==> config.mk <==
export PLATFORM = ihp-sg13g2
export DESIGN_NAME = mux_logic_unit_flat
export DESIGN_NICKNAME = d
export VERILOG_FILES = /design/src/rtl/mux_logic_unit_if.sv /design/src/rtl/mux_logic_unit.sv /design/src/flat_wrapper.sv
export SDC_FILE = /design/constraint.sdc
export NUM_CORES = 1
export LEC_CHECK = 0
export ABC_CLOCK_PERIOD_IN_PS = 1240
export BUFFER_PORTS_ARGS = -buffer_cell sg13g2_buf_2
export CAP_MARGIN = 10
export CORE_MARGIN = 17
export CORE_UTILIZATION = 29
export DETAILED_ROUTE_END_ITERATION = 6
export PLACE_DENSITY = 0.57
export SLEW_MARGIN = 20
export SYNTH_ARGS = -nofsm -noshare
export SYNTH_HDL_FRONTEND = slang
export SYNTH_SLANG_ARGS = --single-unit
export TNS_END_PERCENT = 10
==> constraint.sdc <==
create_clock -name clk -period 1.24 [get_ports clk]
set_clock_uncertainty 0.2 [all_clocks]
set_input_delay 0.062 -clock clk [delete_from_list [all_inputs] [get_ports clk]]
set_output_delay 0.062 -clock clk [all_outputs]
set_load 0.03 [all_outputs]
==> src/rtl/mux_logic_unit_if.sv <==
// Operand/result bus for mux_logic_unit; out_zero/out_parity exist only with MUX_LOGIC_FLAGS_EN.
// slave = the unit's view, master = the producer/consumer view.
interface mux_logic_unit_if #(
  parameter int WIDTH = 8
);
  logic             in_valid;
  logic             in_ready;
  logic [WIDTH-1:0] in_a;
  logic [WIDTH-1:0] in_b;
  logic [2:0]       in_op;
  logic             in_acc;
  logic             acc_clr;
  logic             out_valid;
  logic             out_ready;
  logic [WIDTH-1:0] out_data;
  logic [WIDTH-1:0] acc_q;
`ifdef MUX_LOGIC_FLAGS_EN
  logic             out_zero;
  logic             out_parity;

  modport slave (
    input  in_valid, in_a, in_b, in_op, in_acc, acc_clr, out_ready,
    output in_ready, out_valid, out_data, acc_q, out_zero, out_parity
  );
  modport master (
    output in_valid, in_a, in_b, in_op, in_acc, acc_clr, out_ready,
    input  in_ready, out_valid, out_data, acc_q, out_zero, out_parity
  );
`else
  modport slave (
    input  in_valid, in_a, in_b, in_op, in_acc, acc_clr, out_ready,
    output in_ready, out_valid, out_data, acc_q
  );
  modport master (
    output in_valid, in_a, in_b, in_op, in_acc, acc_clr, out_ready,
    input  in_ready, out_valid, out_data, acc_q
  );
`endif
endinterface

==> src/rtl/mux_logic_unit.sv <==
// Registered 2:1-mux logic unit with accumulator; 1-cycle latency, in_ready = ~out_valid | out_ready.
// Optional result flags (out_zero, out_parity) enabled by MUX_LOGIC_FLAGS_EN.
module mux_logic_unit #(
  parameter int               WIDTH     = 8,
  parameter logic [WIDTH-1:0] RESET_ACC = '0
) (
  input logic             clk,
  input logic             rst,
  mux_logic_unit_if.slave bus
);

  localparam logic [2:0] OP_AND  = 3'b000;
  localparam logic [2:0] OP_OR   = 3'b001;
  localparam logic [2:0] OP_NAND = 3'b010;
  localparam logic [2:0] OP_NOR  = 3'b011;
  localparam logic [2:0] OP_NOTA = 3'b100;
  localparam logic [2:0] OP_XOR  = 3'b101;
  localparam logic [2:0] OP_XNOR = 3'b110;
  localparam logic [2:0] OP_PASS = 3'b111;

  logic             out_valid_q;
  logic [WIDTH-1:0] out_data_q;
  logic [WIDTH-1:0] acc_reg;
  logic             accept;
  logic [WIDTH-1:0] sel_a;
  logic [WIDTH-1:0] mux_i0;
  logic [WIDTH-1:0] mux_i1;
  logic [WIDTH-1:0] result;

  function automatic logic mux2(input logic sel, input logic i0, input logic i1);
    return sel ? i1 : i0;
  endfunction

  assign bus.in_ready = ~out_valid_q | bus.out_ready;
  assign accept       = bus.in_valid & bus.in_ready;

  // A clear in the same cycle as an accumulating op restarts the chain from zero.
  always_comb begin
    sel_a = bus.in_a;
    if (bus.in_acc) begin
      sel_a = bus.acc_clr ? '0 : acc_reg;
    end
  end

  always_comb begin
    mux_i0 = '0;
    mux_i1 = '0;
    result = '0;
    for (int i = 0; i < WIDTH; i++) begin
      case (bus.in_op)
        OP_AND:  begin mux_i0[i] = 1'b0;          mux_i1[i] = bus.in_b[i];  end
        OP_OR:   begin mux_i0[i] = bus.in_b[i];   mux_i1[i] = 1'b1;         end
        OP_NAND: begin mux_i0[i] = 1'b1;          mux_i1[i] = ~bus.in_b[i]; end
        OP_NOR:  begin mux_i0[i] = ~bus.in_b[i];  mux_i1[i] = 1'b0;         end
        OP_NOTA: begin mux_i0[i] = 1'b1;          mux_i1[i] = 1'b0;         end
        OP_XOR:  begin mux_i0[i] = bus.in_b[i];   mux_i1[i] = ~bus.in_b[i]; end
        OP_XNOR: begin mux_i0[i] = ~bus.in_b[i];  mux_i1[i] = bus.in_b[i];  end
        OP_PASS: begin mux_i0[i] = bus.in_b[i];   mux_i1[i] = bus.in_b[i];  end
        default: begin mux_i0[i] = 1'b0;          mux_i1[i] = 1'b0;         end
      endcase
      result[i] = mux2(sel_a[i], mux_i0[i], mux_i1[i]);
    end
  end

  always_ff @(posedge clk or posedge rst) begin
    if (rst) begin
      out_valid_q <= 1'b0;
      out_data_q  <= '0;
    end else if (accept) begin
      out_valid_q <= 1'b1;
      out_data_q  <= result;
    end else if (bus.out_ready) begin
      out_valid_q <= 1'b0;
    end
  end

  // Updates on accept rather than on pop so accumulating ops chain back-to-back.
  always_ff @(posedge clk or posedge rst) begin
    if (rst) begin
      acc_reg <= RESET_ACC;
    end else if (accept && bus.in_acc) begin
      acc_reg <= result;
    end else if (bus.acc_clr) begin
      acc_reg <= '0;
    end
  end

  assign bus.out_valid = out_valid_q;
  assign bus.out_data  = out_data_q;
  assign bus.acc_q     = acc_reg;

`ifdef MUX_LOGIC_FLAGS_EN
  logic zero_q;
  logic parity_q;

  always_ff @(posedge clk or posedge rst) begin
    if (rst) begin
      zero_q   <= 1'b0;
      parity_q <= 1'b0;
    end else if (accept) begin
      zero_q   <= ~(|result);
      parity_q <= ^result;
    end
  end

  assign bus.out_zero   = zero_q;
  assign bus.out_parity = parity_q;
`endif

endmodule

==> src/flat_wrapper.sv <==
// flat-port wrapper written by rule: the top's interface ports become plain ports
module mux_logic_unit_flat 
#(
  parameter int               WIDTH     = 8,
  parameter logic [WIDTH-1:0] RESET_ACC = '0
)
  (clk, rst, bus_in_valid, bus_in_a, bus_in_b, bus_in_op, bus_in_acc, bus_acc_clr, bus_out_ready, bus_in_ready, bus_out_valid, bus_out_data, bus_acc_q);
  mux_logic_unit_if #(.WIDTH(WIDTH)) bus_i ();
  input logic clk;
  input logic rst;
  input wire logic [$bits(bus_i.in_valid)-1:0] bus_in_valid;
  input wire logic [$bits(bus_i.in_a)-1:0] bus_in_a;
  input wire logic [$bits(bus_i.in_b)-1:0] bus_in_b;
  input wire logic [$bits(bus_i.in_op)-1:0] bus_in_op;
  input wire logic [$bits(bus_i.in_acc)-1:0] bus_in_acc;
  input wire logic [$bits(bus_i.acc_clr)-1:0] bus_acc_clr;
  input wire logic [$bits(bus_i.out_ready)-1:0] bus_out_ready;
  output wire logic [$bits(bus_i.in_ready)-1:0] bus_in_ready;
  output wire logic [$bits(bus_i.out_valid)-1:0] bus_out_valid;
  output wire logic [$bits(bus_i.out_data)-1:0] bus_out_data;
  output wire logic [$bits(bus_i.acc_q)-1:0] bus_acc_q;
  assign bus_i.in_valid = bus_in_valid;
  assign bus_i.in_a = bus_in_a;
  assign bus_i.in_b = bus_in_b;
  assign bus_i.in_op = bus_in_op;
  assign bus_i.in_acc = bus_in_acc;
  assign bus_i.acc_clr = bus_acc_clr;
  assign bus_i.out_ready = bus_out_ready;
  assign bus_in_ready = bus_i.in_ready;
  assign bus_out_valid = bus_i.out_valid;
  assign bus_out_data = bus_i.out_data;
  assign bus_acc_q = bus_i.acc_q;
  mux_logic_unit #(.WIDTH(WIDTH), .RESET_ACC(RESET_ACC)) u_core (.clk(clk), .rst(rst), .bus(bus_i));
endmodule
==> results.tsv, run 1 <==
metric	value	unit
status	complete, no violations	
drt drc	0	
vias in the first global route	2192	
Max Cap Viol	0	
sequential-to-total area share from yosys stat	25.1	%
Synth top area share	25.1	%
CTS Buf Count	5	
via count	2067	
Syn. warnings	1	
Tightest Pin Transition	220	ps
Crit. End Element	flip-flop	
cell taking the most area after synthesis	dfrbpq_1	
DRT Pass-1 Iters	4	
Cell Pwr Density	408	nW/um^2
period utilization	99.4	%
count of pins over their slew limit	0	
io pins	43	
Chip Width	141	um
first-pass GRT wire length	12.9	mm
Clock transition at path regs	40	ps
CP max FO	7	
normalized max-slew margin	91.2	%
largest net degree at the start of global routing	9	
Worst VDD drop	5030	uV
Placer Congestion	0.491	
CTS tree	done	
Tap Cells	0	
Overall Power	0.00167	W
Tmin final	1230	ps
Die Area	19900	um^2
Detailed Route Iter0 Violations	121	
worst hold path class	input port to flip-flop	
Required @ worst endpoint	1100	ps
Design Area, Final	4090	um^2
max-fanout violation count	0	
number of distinct library cells after synthesis	21	
Avg WL per Cell	23.3	um
Die Y-Extent	141	um
Syn Inst Count	262	
RSZ-0062 raised after global routing	true	
Leakage	440	nW
H-tree depth	2	
Worst-Skew Late Latency	180	ps
final wirelength	8.11	mm
critical path arrival	1100	ps
mapped cell area	3320	um^2
P&R area growth vs syn	23.0	%
core footprint	10900	um^2
Sink Count	17	
largest cells by area after synthesis	dfrbpq_1 25%, o21ai_1 11%, nand3b_1 9.2%	
Synth Register Bits	17	
critical path launch point type	flip-flop	
gr usage total	5.63	%
ratio of cells with drive above 1 in the final layout	24.7	%
placed instance area	3920	um^2
initial antenna violation count	0	
Port Buffer Count	42	
Mean Syn Cell Area	12.7	um^2
max frequency	811	MHz
final net count	372	
vias per cell	5.94	
Antenna Nets Post-Route	0	
post-DP HPWL	6.74	mm
Inserted Diodes	0	
setup violators final	0	
Clock Tree Root	buf_4	
Max Root-Sink Buffers	2	
grt total ovfl	0	
crit path kind	flip-flop to flip-flop	
Starting Density	30.6	%
Core Rows	27	
final hold violation count	0	
syn nets	287	
==> state kept, by name (all words and copies together), names as in the netlist <==
| name | flops |
|---|---|
| u_core.bus.acc_q | 8 |
| u_core.bus.out_data | 8 |
| u_core.bus.out_valid | 1 |
==> per-layer routing <==
metal | share of wire [%] | GRT usage [%] | up-vias | wire, um
Metal2 | 47 | 12.7 | 905 | 3830
Metal3 | 50 | 10.1 | 39 | 4080
Metal1 | - | - | 1121 | -
Metal4 | 2.4 | 0 | 2 | 192
Metal5 | 0.099 | 0 | - | 8
==> cells in the final DEF, fill, tap and decap left out, drive strengths merged <==
master | Yosys | routed
a21o | 8 | 8
a21oi | 16 | 16
a221oi | 8 | 8
and2 | 11 | 11
buf | 24 | 105
dfrbpq | 17 | 17
dlygate4sd3 | 0 | 2
inv | 9 | 12
nand2 | 10 | 10
nand2b | 35 | 35
nand3 | 17 | 17
nand3b | 24 | 24
nand4 | 24 | 24
nor2 | 17 | 17
nor2b | 1 | 1
o21ai | 40 | 40
or2 | 1 | 1
==> synth_stat cells (all sizes together) <==
cell type / number
dfrbpq: 17
a21oi: 16
nand3: 17
inv: 9
a221oi: 8
nand4: 24
nand3b: 24
nand2b: 35
nor2: 17
a21o: 8
o21ai: 40
buf: 24
nor2b: 1
nand2: 10
and2: 11
or2: 1
==> path summary, 6_finish.rpt <==
path	startpoint	endpoint	slack, ps	cells after the start
min in group asynchronous	rst	u_core.bus.acc_q[3]$_DFF_PP0_	300	3
worst max register to register	u_core.bus.acc_q[2]$_DFF_PP0_	u_core.bus.out_data[2]$_DFFE_PP0P_	7	7
worst min register to register	u_core.bus.out_data[5]$_DFFE_PP0P_	u_core.bus.out_data[5]$_DFFE_PP0P_	160	3
worst max-delay path	u_core.bus.acc_q[2]$_DFF_PP0_	u_core.bus.out_data[2]$_DFFE_PP0P_	7	7
max in group asynchronous	rst	u_core.bus.acc_q[4]$_DFF_PP0_	260	4
worst min-delay path	bus_out_ready	u_core.bus.out_valid$_DFFE_PP0P_	40	4
==> critical path, stage by stage (launching register included) <==
cell	delay, ps
dfrbpq_2	190
nand3b_1	70
buf_2	130
buf_1	80
a21o_1	90
nand3_1	150
o21ai_1	140
nand2b_1	70
==> timing repair <==
item,4_1_cts,5_1_grt
hold buffers,2,0
pin swaps,3,16
endpoints found under the hold margin,2,0
setup endpoints to repair,3,15
gates resized for setup,0,10
setup buffers,3,0
==> metrics by stage <==
stage               setup WS (ps)  util (%)  TNS (ps)  std cells  hold WS, ps
floorplan                   -23.0         -      -282        262        -41.2
finish                       7.08      37.6         0        348         37.7
global placement            -11.7      36.1     -35.4        336         51.9
CTS                        -0.493      37.4    -0.493        348         16.0
global route                -82.1      37.6      -363        348         70.4
detailed placement          -56.0      36.1      -261        336         58.4
==> kinds of logic after synthesis <==
kind of cell           synth area share, %
AO/OA/AOI/OAI                         21.8
buffers and inverters                 10.9
flip-flops                            25.1
AND/OR/NAND/NOR                       42.2
==> final cells by class <==
type                    instances  area (um^2)
flip-flops and latches         17          840
clock inverters                 3         16.3
multi-input cells             212         2140
inverters                       9         49.0
repair buffers                102          974
fillers                       744         6790
clock buffers                   5         72.6
==> power breakdown <==
| group | internal (W) | switching [W] |
|---|---|---|
| clock network | 0.000155 | 0.000127 |
| logic | 0.000225 | 0.000296 |
| registers | 0.000839 | 0.0000253 |
Power figures use the tool's default switching activity.
==> run 2: changes to the inputs <==
Settings changed: RECOVER_POWER from default to 25.
==> results.tsv, run 2 (synthesis results as in run 1) <==
metric	value	unit
status	complete, no violations	
period utilization	99.4	%
Detailed Route Iter0 Violations	127	
via count	2065	
CTS Buf Count	5	
Max Root-Sink Buffers	2	
max frequency	811	MHz
io pins	43	
Metal3 capacity usage during global routing	10.1	%
Place WS	-56.0	ps
crit path kind	flip-flop to flip-flop	
Cell Pwr Density	407	nW/um^2
vias in the first global route	2192	
crit path buf inv count	2	
Overall Power	0.00166	W
CTS tree	done	
Core Rows	27	
setup violators final	0	
Inserted Diodes	0	
Starting Density	30.6	%
critical path launch point type	flip-flop	
most frequent cells in the layout	49 x buf_2, 43 x buf_1, 40 x o21ai_1, 27 x nand2b_1	
Worst-Skew Late Latency	180	ps
ratio of cells with drive above 1 in the final layout	22.4	%
first-pass GRT wire length	12.9	mm
normalized max-slew margin	91.2	%
Avg WL per Cell	23.3	um
Leakage	441	nW
drt drc	0	
Placer Congestion	0.491	
Chip Width	141	um
post-DP HPWL	6.74	mm
commonest non-fill, non-tap cell in the layout	buf_2	
Clock transition at path regs	40	ps
max-fanout violation count	0	
DRT Pass-1 Iters	4	
GR Util Metal4	0	%
Antenna Nets Post-Route	0	
final hold violation count	0	
placed cell count	336	
Tap Cells	0	
grt peak-use layer	Metal2	
core footprint	10900	um^2
Final WS setup	6.91	ps
Clock Tree Root	buf_4	
crit-path leading delay family	simple AND/OR/NAND/NOR gates	
vias per cell	5.93	
critical path arrival	1100	ps
Die Area	19900	um^2
final net count	372	
initial antenna violation count	0	
Die Y-Extent	141	um
peak per-stage delay on the critical path	190	ps
final wirelength	8.10	mm
CP max FO	7	
Port Buffer Count	42	
count of pins over their slew limit	0	
H-tree depth	2	
Max Cap Viol	0	
grt total ovfl	0	
RSZ-0062 raised after global routing	true	
Tmin final	1230	ps
Crit. End Element	flip-flop	
largest net degree at the start of global routing	9	
grt Metal2 use	12.7	%
Sink Count	17	
Tightest Pin Transition	220	ps
Required @ worst endpoint	1100	ps
Cell Chain, Critical Path	nand3b_1 -> buf_2 -> buf_1 -> a21o_1 -> nand3_1 -> o21ai_1 -> nand2b_1	
worst hold path class	input port to flip-flop	
gr usage total	5.63	%
Worst VDD drop	5990	uV
P&R area growth vs syn	22.6	%
highest-delay cell along the critical path	dfrbpq_2	
Layout Cells excl Fill	348	
==> run 2: cell count changes in the layout (fill, tap and decap cells not counted) <==
| cell | change |
|---|---|
| buf_1 | +8 |
| buf_2 | -8 |
==> run 2: final timing paths <==
path                                                         start                                 end  slack (ps)  cells past startpoint
worst max-delay path                 u_core.bus.acc_q[2]$_DFF_PP0_  u_core.bus.out_data[2]$_DFFE_PP0P_           7                      7
worst min-delay path                                 bus_out_ready    u_core.bus.out_valid$_DFFE_PP0P_          40                      4
worst max register to register       u_core.bus.acc_q[2]$_DFF_PP0_  u_core.bus.out_data[2]$_DFFE_PP0P_           7                      7
worst min register to register  u_core.bus.out_data[5]$_DFFE_PP0P_  u_core.bus.out_data[5]$_DFFE_PP0P_         160                      3
max in group asynchronous                                      rst       u_core.bus.acc_q[4]$_DFF_PP0_         260                      4
min in group asynchronous                                      rst       u_core.bus.acc_q[3]$_DFF_PP0_         290                      3
==> run 2: area by class of cell <==
| type | instances | area [um^2] |
|---|---|---|
| Clock buffer | 5 | 72.6 |
| Clock inverter | 3 | 16.3 |
| Fill cell | 744 | 6800 |
| Inverter | 9 | 49.0 |
| Multi-Input combinational cell | 212 | 2140 |
| Sequential cell | 17 | 840 |
| Timing Repair Buffer | 102 | 960 |
==> run 2: worst reg2reg max path: stages (launching register included) <==
cell	delay (ps)
dfrbpq_2	190
nand3b_1	70
buf_2	130
buf_1	80
a21o_1	90
nand3_1	150
o21ai_1	140
nand2b_1	70
==> run 2: through the flow <==
stage / hold WS, ps / TNS (ps) / util (%) / cell area, um^2
after CTS: 16.0 / -0.493 / 37.4 / 4070
after global routing: 70.4 / -363 / 37.5 / 4080
final: 39.1 / 0 / 37.5 / 4080
after detailed placement: 58.4 / -261 / 36.1 / 3920
after floorplan: -41.2 / -282 / - / 3340
after global placement: 51.9 / -35.4 / 36.1 / 3920
==> run 2: power breakdown <==
part	switching [W]	internal [W]
clock	0.000127	0.000155
combinational	0.000296	0.000215
sequential	0.0000245	0.000839
==> run 2: metal layers <==
metal	share of wire (%)	routed length, um
Metal5	0.099	8
Metal4	1.4	112
Metal3	50	4060
Metal2	48	3920
==> run 2: what timing repair did <==
item                       4_1_cts  5_1_grt
setup buffers                    3        0
resized for setup                0       10
hold endpoints to repair         2        0
setup endpoints to repair        3       15
hold buffers                     2        0
pin swaps                        3       16
==> run 3: changes to the inputs <==
Settings changed: HOLD_SLACK_MARGIN from default to 0.15.
==> results.tsv, run 3 (synthesis results as in run 1) <==
metric	value	unit
status	complete, no violations	
count of pins over their slew limit	0	
Crit. End Element	flip-flop	
final hold violation count	0	
Inserted Diodes	0	
vias in the first global route	2250	
critical path launch point type	flip-flop	
grt total ovfl	0	
Metal4 WL	100	um
P&R area growth vs syn	30.1	%
drt drc	0	
Placer Congestion	0.491	
Clock Tree Root	buf_4	
gr usage total	5.72	%
Tightest Pin Transition	221	ps
setup violators final	0	
largest net degree at the start of global routing	9	
final wirelength	8.17	mm
H-tree depth	2	
Core Rows	27	
Starting Density	30.6	%
DRT Pass-1 Iters	4	
Worst-Skew Late Latency	180	ps
first-pass GRT wire length	13.1	mm
ratio of cells with drive above 1 in the final layout	22.0	%
CTS tree	done	
period utilization	98.9	%
via count	2109	
Sink Count	17	
normalized max-slew margin	91.2	%
Tmin final	1230	ps
final net count	387	
commonest non-fill, non-tap cell in the layout	buf_2	
Die Y-Extent	141	um
TNS Setup	0	ps
max-fanout violation count	0	
RSZ-0062 raised after global routing	true	
Max Cap Viol	0	
Max Root-Sink Buffers	2	
DRT Metal2 WL	4.01	mm
Die Area	19900	um^2
Clock transition at path regs	40	ps
Cell Pwr Density	390	nW/um^2
fin util	39.8	%
CP max FO	6	
Avg WL per Cell	22.5	um
Metal3 routed WL	4.05	mm
worst hold path class	flip-flop to flip-flop	
initial antenna violation count	0	
core footprint	10900	um^2
crit path kind	flip-flop to flip-flop	
max frequency	815	MHz
critical path arrival	1100	ps
Chip Width	141	um
CTS Buf Count	5	
Tap Cells	0	
Detailed Route Iter0 Violations	116	
Worst VDD drop	5990	uV
vias per cell	5.81	
Antenna Nets Post-Route	0	
io pins	43	
post-DP HPWL	6.74	mm
most frequent cells in the layout	50 x buf_2, 42 x buf_1, 40 x o21ai_1, 27 x nand2b_1	
Leakage	431	nW
Port Buffer Count	42	
# fillers	727	
Required @ worst endpoint	1110	ps
run 3: worst paths after layout:
path / end / cells after the start / from / slack (ps)
min in group asynchronous: u_core.bus.acc_q[3]$_DFF_PP0_ / 3 / rst / 290
max in group asynchronous: u_core.bus.acc_q[4]$_DFF_PP0_ / 4 / rst / 260
min: u_core.bus.out_data[5]$_DFFE_PP0P_ / 3 / u_core.bus.out_data[5]$_DFFE_PP0P_ / 160
min reg2reg: u_core.bus.out_data[5]$_DFFE_PP0P_ / 3 / u_core.bus.out_data[5]$_DFFE_PP0P_ / 160
max: u_core.bus.out_data[0]$_DFFE_PP0P_ / 6 / u_core.bus.acc_q[0]$_DFF_PP0_ / 10
max reg2reg: u_core.bus.out_data[0]$_DFFE_PP0P_ / 6 / u_core.bus.acc_q[0]$_DFF_PP0_ / 10
run 3: critical path: stages, from the launching register on:
cell	delay, ps
dfrbpq_1	220
nand3b_1	160
buf_2	140
nand4_1	60
nand3_1	130
o21ai_1	140
nand2b_1	70
run 3: through the flow:
stage	instances	area, um^2	power, W	hold WS (ps)	setup slack, ps
2_1_floorplan	262	3340	0.00120	-41.2	-23.0
3_3_place_gp	336	3920	0.00138	51.9	-11.7
3_5_place_dp	336	3920	0.00139	58.4	-56.0
4_1_cts	363	4310	0.00171	154	-0.493
5_1_grt	363	4330	0.00179	168	-82.1
6_report	363	4330	0.00169	158	13.3
run 3: area by class of cell:
cell class	count	area [um^2]	share of cell area, %
clock inverter	3	16.3	0.378
clock buffer	5	72.6	1.68
inverter	9	49.0	1.13
sequential	17	840	19.4
multi-input combinational	212	2140	49.5
timing repair buffer	117	1200	27.9
run 3: layer usage:
layer	GRT usage (%)	vias to the layer above	part of all wire (%)
Metal1	-	1150	-
Metal5	0	-	0.098
Metal4	0	2	1.2
Metal2	13.0	925	49
Metal3	10.2	32	50
run 3: what timing repair did:
item,in CTS,in global routing
setup buffers,3,0
hold endpoints to repair,18,0
pin swaps,3,18
resized for setup,0,13
hold buffers,17,0
setup endpoints to repair,3,15
run 3: power by group:
part           internal [W]  switching [W]
clock              0.000155       0.000126
combinational      0.000241       0.000300
sequential         0.000839      0.0000248
total               0.00124       0.000450
